--- src/rtl/mem_access_unit.sv ---
// Load/store unit between the pipeline and a single-ported word memory.
// Byte/half loads are extracted and extended; byte/half stores use read-modify-write.
`timescale 1ns/1ps
module mem_access_unit #(
    parameter int TIMEOUT_CYCLES = 64
) (
    input  logic        clk_i,
    input  logic        rst_i,
    input  logic        MemRead_i,
    input  logic        MemWrite_i,
    input  logic [31:0] addr_i,
    input  logic [1:0]  size_i,
    input  logic        unsigned_i,
    input  logic [31:0] write_data_i,
    output logic [31:0] read_data_o,
    output logic        stall_o,
    output logic        err_o,
    output logic        mem_enable_o,
    output logic        mem_write_o,
    output logic [31:0] mem_addr_o,
    output logic [31:0] mem_data_o,
    input  logic [31:0] mem_data_i,
    input  logic        mem_ack_i
);

    localparam int CNT_W = (TIMEOUT_CYCLES > 1) ? $clog2(TIMEOUT_CYCLES) : 1;
    localparam logic [CNT_W-1:0] CNT_LAST = CNT_W'(TIMEOUT_CYCLES - 1);

    typedef enum logic [1:0] {IDLE, RD, WR, DONE} state_t;

    state_t           state;
    state_t           next_state;
    logic             next_err;
    logic             err_q;
    logic [CNT_W-1:0] wait_cnt;
    logic [31:0]      req_addr;
    logic [1:0]       req_size;
    logic             req_unsigned;
    logic             req_write;
    logic [31:0]      mem_data_q;
    logic             req_any;
    logic             req_illegal;
    logic             accept;
    logic             timeout;

    function automatic logic [31:0] load_extend(input logic [31:0] word, input logic [1:0] off,
                                                input logic [1:0] size, input logic uns);
        logic [7:0]  b;
        logic [15:0] h;
        logic [31:0] r;
        case (off)
            2'd0:    b = word[7:0];
            2'd1:    b = word[15:8];
            2'd2:    b = word[23:16];
            default: b = word[31:24];
        endcase
        h = off[1] ? word[31:16] : word[15:0];
        case (size)
            2'b00:   r = uns ? {24'd0, b} : {{24{b[7]}}, b};
            2'b01:   r = uns ? {16'd0, h} : {{16{h[15]}}, h};
            default: r = word;
        endcase
        return r;
    endfunction

    function automatic logic [31:0] store_merge(input logic [31:0] word, input logic [31:0] wd,
                                                input logic [1:0] off, input logic [1:0] size);
        logic [31:0] r;
        r = word;
        if (size == 2'b00) begin
            case (off)
                2'd0:    r[7:0]   = wd[7:0];
                2'd1:    r[15:8]  = wd[7:0];
                2'd2:    r[23:16] = wd[7:0];
                default: r[31:24] = wd[7:0];
            endcase
        end else if (size == 2'b01) begin
            if (off[1]) r[31:16] = wd[15:0];
            else        r[15:0]  = wd[15:0];
        end else begin
            r = wd;
        end
        return r;
    endfunction

    assign req_any     = MemRead_i | MemWrite_i;
    assign req_illegal = (MemRead_i & MemWrite_i) || (size_i == 2'b11) ||
                         ((size_i == 2'b01) && addr_i[0]) ||
                         ((size_i == 2'b10) && (addr_i[1:0] != 2'b00));
    assign accept      = (state == IDLE) && req_any && !req_illegal;
    assign timeout     = (wait_cnt == CNT_LAST) && !mem_ack_i;

    always_ff @(posedge clk_i) begin
        if (!rst_i) begin
            state <= IDLE;
            err_q <= 1'b0;
        end else begin
            state <= next_state;
            err_q <= next_err;
        end
    end

    always_comb begin
        next_state = state;
        next_err   = 1'b0;
        case (state)
            IDLE: begin
                if (req_any) begin
                    if (req_illegal) begin
                        next_state = DONE;
                        next_err   = 1'b1;
                    end else if (MemWrite_i && (size_i == 2'b10)) begin
                        next_state = WR;
                    end else begin
                        next_state = RD;
                    end
                end
            end
            RD: begin
                if (mem_ack_i) begin
                    next_state = req_write ? WR : DONE;
                end else if (timeout) begin
                    next_state = DONE;
                    next_err   = 1'b1;
                end
            end
            WR: begin
                if (mem_ack_i) begin
                    next_state = DONE;
                end else if (timeout) begin
                    next_state = DONE;
                    next_err   = 1'b1;
                end
            end
            default: next_state = IDLE;
        endcase
    end

    always_comb begin
        mem_enable_o = (state == RD) || (state == WR);
        mem_write_o  = (state == WR);
        stall_o      = ((state == IDLE) && req_any) || (state == RD) || (state == WR);
        err_o        = err_q;
        mem_addr_o   = {req_addr[31:2], 2'b00};
        mem_data_o   = mem_data_q;
    end

    // Wait counter restarts on every state change, so RD->WR of a read-modify-write gets a fresh budget.
    always_ff @(posedge clk_i) begin
        if (!rst_i) begin
            wait_cnt <= '0;
        end else if (state != next_state) begin
            wait_cnt <= '0;
        end else if (((state == RD) || (state == WR)) && !mem_ack_i) begin
            wait_cnt <= wait_cnt + 1'b1;
        end
    end

    always_ff @(posedge clk_i) begin
        if (accept) begin
            req_addr     <= addr_i;
            req_size     <= size_i;
            req_unsigned <= unsigned_i;
            req_write    <= MemWrite_i;
            mem_data_q   <= write_data_i;
        end else if ((state == RD) && mem_ack_i && req_write) begin
            mem_data_q <= store_merge(mem_data_i, mem_data_q, req_addr[1:0], req_size);
        end
    end

    always_ff @(posedge clk_i) begin
        if (!rst_i) begin
            read_data_o <= '0;
        end else if ((state == RD) && mem_ack_i && !req_write) begin
            read_data_o <= load_extend(mem_data_i, req_addr[1:0], req_size, req_unsigned);
        end
    end

endmodule

--- config.mk ---
export PLATFORM = asap7
export DESIGN_NAME = mem_access_unit
export DESIGN_NICKNAME = d
export VERILOG_FILES = /design/src/rtl/mem_access_unit.sv
export SDC_FILE = /design/constraint.sdc
export NUM_CORES = 1
export LEC_CHECK = 0
export ABC_CLOCK_PERIOD_IN_PS = 200
export BUFFER_PORTS_ARGS = -buffer_cell BUFx2_ASAP7_75t_R
export CAP_MARGIN = 20
export CORE_ASPECT_RATIO = 2
export CORE_MARGIN = 1
export CORE_UTILIZATION = 39
export CORNER = BC
export DETAILED_ROUTE_END_ITERATION = 10
export GPL_ROUTABILITY_DRIVEN = 0
export PLACE_DENSITY = 0.66
export REMOVE_ABC_BUFFERS = 1
export SETUP_SLACK_MARGIN = 20.0
export SYNTH_ARGS = -nofsm -noshare
export SYNTH_HDL_FRONTEND = slang
export SYNTH_SLANG_ARGS = --single-unit
--- constraint.sdc ---
# times in ps, capacitances in fF
create_clock -name clk_i -period 200 [get_ports clk_i]
set_clock_uncertainty 5 [all_clocks]
set_input_delay 20 -clock clk_i [delete_from_list [all_inputs] [get_ports clk_i]]
set_output_delay 20 -clock clk_i [all_outputs]
set_load 1 [all_outputs]
# After elaboration in Yosys (flattened, before gate mapping)
# Cells that the tools add are included.
# word_totals
register_bits,109
inputBits,104
out_inout_bits,100
wordCells,86
# classes
add_sub_neg,1
eq_ne,11
mux,28
bitwise_logic,3
n_reduce_logical,32
# op_table
operator,n
$mux 32,6
$pmux 32 s2,1
$mux 16,3
$mux 8,4
$pmux 8 s3,1
$mux 2,6
$logic_and 1x1->1,10
$eq 2x1->1 const B,4
$eq 2x2->1 const B,4
$add 6x1->6 const B,1
$eq 6x6->1 const B,1
$logic_not 2->1,3
$logic_or 1x1->1,6
$pmux 2 s3,1
$reduce_bool 3->1,2
$mux 1,5
$reduce_and 4->1,1
$reduce_bool 2->1,2
$reduce_or 2->1,2
$logic_not 1->1,3
$ne 3x3->1 const B,1
$reduce_and 3->1,1
$reduce_or 3->1,1
$ne 2x2->1,1
5 further kinds,5

# Longest topological paths before layout
# Gate-level depths: netlist (run 1).
# depth
word_depth,9
ltp_mapped,8
depth_no_buf,5

# Worst setup path after synthesis (run 1)
# OpenSTA, ideal clock, no wires.
# synth_timing
kind,register to register
start,register state[0]
end,"register mem_data_q[8], in the netlist mem_data_o[8]"
setup_ps,15.1
arrival_time_ps,194.8
t_required_ps,179.9
slack_ps,-14.9
stages_incl_launch_ff,8
path_buffers,3
cell_sequence,DFFHQNx1 -> BUFx6f -> OA211x2 -> OA211x2 -> BUFx6f -> BUFx6f -> AOI21x1 -> AO21x2
# synth_via
elab_chain_cells,5
# synth_lines
element,line,rtl
from (decl),31,state_t state;
from (signal assigned),98,state <= next_state;
$eq 2x1->1 / $logic_not 2->1 (equally long branches),"166, 90",
"$logic_and 1x1->1, on equally long branches (2 in a row)","166, 90",
$reduce_bool 2->1 (no line) / $reduce_bool 3->1 (equally long branches),--,
$reduce_and 3->1 (no line),--,
to (signal assigned),165,mem_data_q <= write_data_i;
to (signal assigned),167,"mem_data_q <= store_merge(mem_data_i, mem_data_q, req_addr[1:0], req_size);"
to (decl),40,logic [31:0] mem_data_q;
# Parallel ways exist; a longest one is shown, timed or not.
# A chain may end at the register's enable or synchronous reset.

# Worst setup path after layout (run 1)
# layout_timing
start,register state[0]
end,register req_addr[26]
# layout_via
elab_chain_cells,3
# layout_lines
element,line,rtl
$logic_not 2->1,90,assign accept = (state == IDLE) && req_any && !req_illegal;
$logic_and 1x1->1 (2 in a row),90,
to (signal assigned),161,req_addr <= addr_i;
to (decl),36,logic [31:0] req_addr;
# No other way between the ends.

==> results.md, run 1 <==
* Fill cells at approximately 1200
* TritonCTS buffer count at 9
* Root Buffer: BUFx8
* Final wirelength at 2680 microns
* Setup_tns at -4.09 ps
* Ant. Diodes at 0
* TritonCTS clock tree: done
* Row count at 79
* Hold Path Class: primary input to flop
* Fin crit period at 201 ps
* Failing checks: setup timing
* Final hold slack at around 2.2 ps
* Worst slew pin tran at about 83 ps
* Post-Layout Inst Area at 127 sq um
* Critical Path RT at 235 ps
* Hold Fails Final Rpt at 0
* Mean Syn Cell Area at 0.121 sq um
* Detailed-route wire length per cell at 2.19 microns
* Max VDD drop at roughly 14 mV
* Critical Path End Type: flop
* Drt drc at 0
* Pre-CTS setup slack at -1.20 ps
* Clock sink count at 109
* Final core occ at 55.6%
* Pwr Total at roughly 4.6 mW
* Pwr Density at 36300 mW/mm^2
* Critical Path Stages at 8
* GRT Overall Usage at about a tenth
* Depth of the worst hold-timing path at 3
* Die area at 298 sq um
* Die X at 12.7 microns
* Crit path max fanout at 7
* First-pass GRT wire length at about 3900 microns
* Via count at 7957
* Synth area leader: DFFHQNx1
* Post-route insts no fill at 1223
* Crit path max-delay family: compound AO/OA/AOI/OAI gates
* Critical Path, Cell by Cell: OA211x2 -> OA211x2 -> BUFx3 -> BUFx6f -> BUFx6f -> BUFx12f -> AND2x4 -> AO21x1
* Synthesized area at 89.8 sq um
* Status: finished with violations
* Yosys warns at 1
* Worst-Skew Late Latency at 45 ps
* Largest net degree at the start of global routing at 31
* Max Cap Violations at 0
* CP Buf/Inv Count at 4
* CP peak stage delay at just over 40 ps
* IO Count at 204
* Nets at 1164
* Reg2reg path depth at 8
* Synthesis-to-layout area growth at 41.2%
* Initial core utilization at 39.4%
* Setup-failing EPs final at 6
* Crit-path slowest cell: DFFHQNx1
* Share of the synthesized area in the top cell type at 35.4%
* Fmax at 4970 MHz
* Fraction of layout cells with a size suffix above 1 at 55.1%
* Ys async rst share at 0%
* Gate Count Post-Synth at 741
* Distinct cells, synth at 34
* Setup ws final at -1.10 ps
* Top cells by area, synth: DFFHQNx1 (35%), AO21x1 (9.2%), AND2x2 (6.3%)
* Worst Setup Path Type: flop to flop
* Placed Cells at around 1100
* CP Launch Point: state[0]
* Gr ovfl total at 0
* Die Y at 23.5 microns
* H-tree depth at 3
* Routed Antenna Nets at 0
* FF+latch count, synth at 109
* Slew headroom at 73.9%
* Initial DRC Count at around 170
* Most frequent cells after synthesis: INVx1 (122), DFFHQNx1 (109), AO21x1 (94)
* Dpl cell area at 108 sq um
* RSZ-0062 raised after global routing: true
* Vias per cell at between 6 and 7
* DR pass1 iterations at 4
* Vias in the first global route at about 7500
* Leakage at between 80 and 90 nW
* DPL Wire Length at 1970 microns
* R2r setup slk at -1 ps
* Tcrit/Tclk final at 101%
* Seq/Total Area, Yosys at 35.4%
* Worst-path clk slew at between 15 and 20 ps
* Final max-slew violation count at 0
* CTS max path bufs at 2
* Most common cell in the synthesized netlist: INVx1
* Core footprint at 228 sq um
* Main synth FF type: DFFHQNx1
* CP startpoint kind: flop
* Critical Path AT at 237 ps
* FF-to-FF Start: state[0]
* I/O Buffers at 201
* Hold wc startpoint: mem_data_i[7]
-- worst min-delay path, stage by stage --
cell and delay (ps):
BUFx2 13, AO21x1 16, OA21x2 16
-- power breakdown --
group | total [mW] | internal [mW] | switching (mW)
Sequential | 1.48 | 1.32 | 0.160
Combinational | 2.37 | 1.29 | 1.08
Clock | 0.753 | 0.453 | 0.300
Total | 4.61 | 3.07 | 1.54
-- what timing repair did --
| action | in CTS | in global routing |
|---|---|---|
| gates cloned | 3 | 9 |
| pin swaps | 18 | 15 |
| gates resized for setup | 24 | 91 |
| setup buffers | 18 | 21 |
| hold endpoints to repair | 73 | 0 |
| endpoints found under the setup margin | 89 | 105 |
| hold buffers | 86 | 0 |
-- final cells by class --
type	count	area, sq um	area share [%]
inverters	122	5.48	4.33
tie cells	2	0.0875	0.0690
clock inverters	1	0.102	0.0805
well taps	158	4.61	3.64
repair buffers	386	33.0	26.0
clock buffers	15	3.27	2.58
flip-flops and latches	109	31.8	25.1
multi-input cells	430	48.4	38.2
-- kinds of logic (layout without fill, tap and decap cells) --
kind of cell	after synthesis	in the layout	synth area share, %
xor gates and xnor gates	6	6	1.07
and+or+nand+nor	169	170	16.8
other	1	2	0.0487
AOI/OAI and AO/OA	253	254	33.3
buffers and inverters	203	524	13.3
DFF	109	109	35.4
-- state kept, by name (all words and copies together), names as in the netlist --
register and count:
mem_data_o 32, read_data_o 32, req_addr 32, wait_cnt 6
req_size 2, state 2, err_o 1, req_unsigned 1
req_write 1
-- cells in the final DEF, fill, tap and decap left out, types with 32 or more instances in the layout --
| cell | Yosys | final |
|---|---|---|
| AND2x2 | 65 | 34 |
| AND2x4 | 0 | 32 |
| AO21x1 | 94 | 92 |
| BUFx2 | 65 | 286 |
| BUFx3 | 10 | 52 |
| BUFx6f | 5 | 37 |
| DFFHQNx1 | 109 | 108 |
| INVx1 | 122 | 117 |
| NAND2x1 | 54 | 52 |
| OA211x2 | 46 | 47 |
| OA21x2 | 35 | 35 |
-- path summary, 6_finish.rpt --
| check | to |
|---|---|
| max reg2reg | req_addr[26] |
| min reg2reg | read_data_o[25] |
| max | req_addr[26] |
| min | mem_data_o[7] |
-- routing by layer --
metal	wire (microns)	up-vias	track usage (%)
M1	-	3122	-
M2	863	4252	19.2
M3	1450	454	22.9
M4	220	129	2.70
M5	150	0	4.60
M6	0	0	0
M7	0	-	0
(Power assumes the default switching activity.)
==> inputs of run 2 (changes only) <==
Settings changed: PLACE_DENSITY 0.66 to unset, PLACE_DENSITY_LB_ADDON set to 0.05.
==> run 2 against run 1 <==
Effect of this change:
- the flow now finishes without violations
- count of clock-buffer cells in the layout fell by 1
- core utilization rose by 0.21 points
- critical endpoint is now mem_data_o[20]
- global-route usage rose by 0.93 points
==> results.md, run 2 (synthesis gave the netlist of run 1 again) <==
* Worst slew pin tran at between 80 and 90 ps
* Largest net degree at the start of global routing at 26
* Detailed-route wire length per cell at 2.29 microns
* DR pass1 iterations at 4
* I/O Buffers at around 200
* Die Y at 23.5 microns
* Crit path max fanout at 6
* Hold Fails Final Rpt at 0
* Drt drc at 0
* Pwr Total at roughly 4.5 mW
* Die area at 298 sq um
* Setup-failing EPs final at 0
* TritonCTS clock tree: done
* Root Buffer: BUFx8
* Row count at 79
* Critical Path End Type: flop
* Crit path max-delay family: simple AND/OR/NAND/NOR gates
* First-pass GRT wire length at 4200 microns
* Cell mode on critical path: BUFx6f
* Leakage at slightly above 80 nW
* Fin crit period at around 200 ps
* Via count at 8048
* CP Buf/Inv Count at 3
* Worst Setup Path Type: flop to flop
* Tcrit/Tclk final at between 90% and 100%
* TritonCTS buffer count at 9
* Worst-path clk slew at 15 ps
* Initial core utilization at 39.4%
* Final max-slew violation count at 0
* CP startpoint kind: flop
* CTS max path bufs at 2
* IO Count at 204
* Crit-path slowest cell: OR5x2
* Post-route insts no fill at 1219
* Max Cap Violations at 0
* Worst-Skew Late Latency at 44 ps
* Slew headroom at between 70% and 80%
* Critical Path RT at ~230 ps
* Die X at between 10 and 15 microns
* Initial DRC Count at ~190
* Synthesis-to-layout area growth at 41.7%
* Setup ws final at ~0.026 ps
* Routed Antenna Nets at 0
* Max VDD drop at 14.4 mV
* Fraction of layout cells with a size suffix above 1 at 54.7%
* Gr ovfl total at 0
* Hold Path Class: primary input to flop
* Vias per cell at 6.60
* Status: finished, final reports clean
* Clock sink count at approximately 110
* Critical Path, Cell by Cell: BUFx3 -> BUFx6f -> OR5x2 -> BUFx6f -> NAND2x1 -> OA211x2 -> AO21x1
* GRT Overall Usage at about 11%
* H-tree depth at 3
* Most frequent cells in the layout: BUFx2 (283), INVx1 (118), DFFHQNx1 (108)
* Final wirelength at 2790 microns
* Core footprint at 228 sq um
* Pwr Density at ~36000 mW/mm^2
* Placed Cells at 1073
* Ant. Diodes at 0
* DPL Wire Length at about 2100 microns
* Pre-CTS setup slack at 1.09 ps
* Most common cell after layout, fill and taps aside: BUFx2
* CP peak stage delay at 49 ps
* Vias in the first global route at 7876
* Fmax at 5000 MHz
* Critical Path AT at 232 ps
* Nets at 1161
* RSZ-0062 raised after global routing: true
## run 2: cell type report
cell class | instances | area, sq um
clock inverters | 1 | 0.0729
clock buffers | 14 | 2.71
tie cells | 2 | 0.0875
flip-flops and latches | 109 | 31.8
multi-input cells | 429 | 49.4
well taps | 158 | 4.61
repair buffers | 384 | 33.1
inverters | 122 | 5.45
fillers | 1204 | 101
## run 2: timing repair
| item | 4_1_cts | 5_1_grt |
|---|---|---|
| gates resized for setup | 67 | 66 |
| gates cloned | 12 | 2 |
| setup buffers | 21 | 11 |
| endpoints found under the hold margin | 73 | 1 |
| hold buffers | 84 | 1 |
| endpoints found under the setup margin | 94 | 110 |
| pin swaps | 31 | 18 |
## run 2: worst paths after layout
kind | from | endpoint | slack [ps] | cells past startpoint
hold reg to reg | read_data_o[24] | read_data_o[24] | 38 | 1
setup reg to reg | state[0] | mem_data_o[20] | 0.03 | 7
setup / recovery | state[0] | mem_data_o[20] | 0.03 | 7
hold / removal | mem_data_i[25] | read_data_o[25] | 2 | 4
## run 2: stage by stage
stage	TNS (ps)	utilization [%]	hold WS, ps	instance area, sq um
floorplan	-7909	-	15.2	83.2
global placement	0	47.4	30.6	108
detailed placement	0	47.4	30.7	108
CTS	0	53.7	0.846	122
global route	-75.0	55.8	0.377	127
finish	0	55.8	2.35	127
## run 2: power by group
| group | total [mW] | internal (mW) | switching (mW) |
|---|---|---|---|
| sequential | 1.48 | 1.32 | 0.164 |
| clock | 0.651 | 0.364 | 0.287 |
| combinational | 2.40 | 1.32 | 1.08 |
| total | 4.53 | 3.00 | 1.53 |
## run 2: tightest hold or removal path: cells and delay by family
kind | cells | cell delay (ps)
buf+inv | 2 | 24
simple gates | 1 | 8
compound gates | 1 | 10
## run 2: routing by layer
metal  track usage, %  vias up  wire [microns]
M1                  -     3114               -
M2               21.4     4306             923
M3               25.0      516            1500
M4               3.02      112             240
M5               4.39        0             131
M6                  0        0               0
M7                  0        -               0
==> inputs of run 3 (changes only) <==
Settings changed: ABC_CLOCK_PERIOD_IN_PS 200 to 240.
Clock period 200 ps to 240 ps, I/O delays scaled along.
==> run 3 against run 2 <==
Effect of this change:
- fmax is 6.3% lower
- first-iteration DRC count is 29% lower
- worst hold slack worse by 0.77 ps
- setup slack better by 27 ps
==> results.md, run 3 (synthesis gave the netlist of run 1 again) <==
* Core footprint at 228 sq um
* Status: finished, final reports clean
* FF-to-FF Start: state[1]
* Crit path max fanout at 24
* Die Y at about 23 microns
* Worst-Skew Late Latency at about 44 ps
* Fmax at roughly 4700 MHz
* CP startpoint kind: flop
* CP Buf/Inv Count at 1
* Detailed-route wire length per cell at 2.20 microns
* Hold Fails Final Rpt at 0
* Ant. Diodes at 0
* Clock sink count at between 100 and 150
* Vias per cell at 6.54
* Critical Path RT at 271 ps
* WL M3 at 1300 microns
* Post-Layout Inst Area at 115 sq um
* Dpl cell area at 106 sq um
* Final wirelength at 2530 microns
* Leakage at 67.4 nW
* Top sig layer: M5
* Crit path max-delay family: compound AO/OA/AOI/OAI gates
* IO Count at 204
* Worst slew pin tran at between 80 and 90 ps
* Initial core utilization at around 39%
* Setup-failing EPs final at 0
* CP peak stage delay at ~39 ps
* Max VDD drop at 14.4 mV
* GRT Overall Usage at a little over 10%
* Routed Antenna Nets at 0
* Die X at between 10 and 15 microns
* RR Endpoint: mem_data_o[8]
* Cell mode on critical path: OA211x2
* Crit-path slowest cell: DFFHQNx1
* Worst Setup Path Type: flop to flop
* Final core occ at 50.3%
* Setup_tns at 0 ps
* Drt drc at 0
* Pwr Density at 30300 mW/mm^2
* Vias in the first global route at 7307
* Hold wc startpoint: rst_i
* Fraction of layout cells with a size suffix above 1 at 50.6%
* Max Cap Violations at 0
* Largest net degree at the start of global routing at 31
* DR pass1 iterations at 3
* Die area at between 200 and 300 sq um
* Hold Path Class: primary input to flop
* Via count at 7514
* Critical Path End Type: flop
* Pwr Total at between 3 and 4 mW
* H-tree depth at 3
* Most frequent cells in the layout: BUFx2 (281), INVx1 (121), DFFHQNx1 (108)
* Slew headroom at 74.1%
* RSZ-0062 raised after global routing: false
* Final max-slew violation count at 0
* Final hold slack at around 1.6 ps
* Critical Path, Cell by Cell: OA211x2 -> OA211x2 -> BUFx4f -> AOI21x1 -> AO21x2
* WHS Endpoint: read_data_o[3]
* TritonCTS clock tree: done
* DPL Wire Length at 2000 microns
* CTS max path bufs at 2
* R2r setup slk at 27 ps
* Depth of the worst hold-timing path at 2
* Root Buffer: BUFx8
* Reg2reg path depth at 5
* M2 wire length at 925 microns
* Synthesis-to-layout area growth at 27.8%
* Tcrit/Tclk final at 88.9%
* First-pass GRT wire length at 3880 microns
* TritonCTS buffer count at 9
* I/O Buffers at between 200 and 250
* Critical Path AT at between 200 and 250 ps
* Nets at 1090
* Worst-path clk slew at 20 ps
* Gr ovfl total at 0
* Fin crit period at 213 ps
* Initial DRC Count at 132
* Most common cell after layout, fill and taps aside: BUFx2
* Row count at 79
* Wire length on M4 at 187 microns
==> run 3: cell count changes in the layout (fill, tap and decap cells not counted), sizes merged <==
cell and change:
BUF -72, INV +3, OA211 -1
==> run 3: stage by stage <==
| step | worst slack (ps) | cells |
|---|---|---|
| final | 26.6 | 1149 |
| after CTS | 20.9 | 1147 |
| after global placement | 19.8 | 1051 |
| after detailed placement | 16.8 | 1051 |
| after global routing | 21.5 | 1149 |
| after floorplan | -88.9 | 661 |
==> run 3: layout make-up <==
| class | instances | area (sq um) |
|---|---|---|
| inverter | 122 | 5.35 |
| timing repair buffer | 314 | 23.8 |
| sequential | 109 | 31.8 |
| clock inverter | 4 | 0.379 |
| tie | 2 | 0.0875 |
| clock buffer | 12 | 2.68 |
| tap | 158 | 4.61 |
| fill | 1247 | 113 |
| multi-input combinational | 428 | 46.0 |
==> run 3: worst max path at each step <==
stage / from / end / slack (ps) / depth (start not counted)
after floorplan: req_addr[1] / read_data_o[0] / -89 / 5
after global placement: MemWrite_i / mem_data_o[8] / 20 / 6
after detailed placement: MemWrite_i / mem_data_o[8] / 17 / 6
after CTS: req_addr[0] / read_data_o[21] / 21 / 5
after global routing: req_size[1] / mem_data_o[25] / 22 / 6
final: state[1] / mem_data_o[8] / 27 / 5
==> run 3: worst reg2reg max path: stages, from the launching register on <==
cell      delay [ps]
DFFHQNx1          39
OA211x2           37
OA211x2           39
BUFx4f            28
AOI21x1           34
AO21x2            23
==> run 3: repair_timing <==
action,CTS,global route
setup buffers,0,2
pin swaps,0,1
hold buffers,80,0
resized for setup,1,4
setup endpoints to repair,12,36
hold endpoints to repair,68,0
==> run 3: per-layer routing <==
| metal | global-route usage, % | vias up |
|---|---|---|
| M5 | 3.93 | 0 |
| M2 | 21.0 | 4038 |
| M4 | 2.88 | 102 |
| M7 | 0 | - |
| M3 | 21.9 | 404 |
| M1 | - | 2970 |
| M6 | 0 | 0 |
==> run 3: power breakdown <==
part           switching (mW)  internal (mW)
registers               0.140           1.10
clock network           0.258          0.321
logic                   0.802          0.861
total                    1.20           2.28
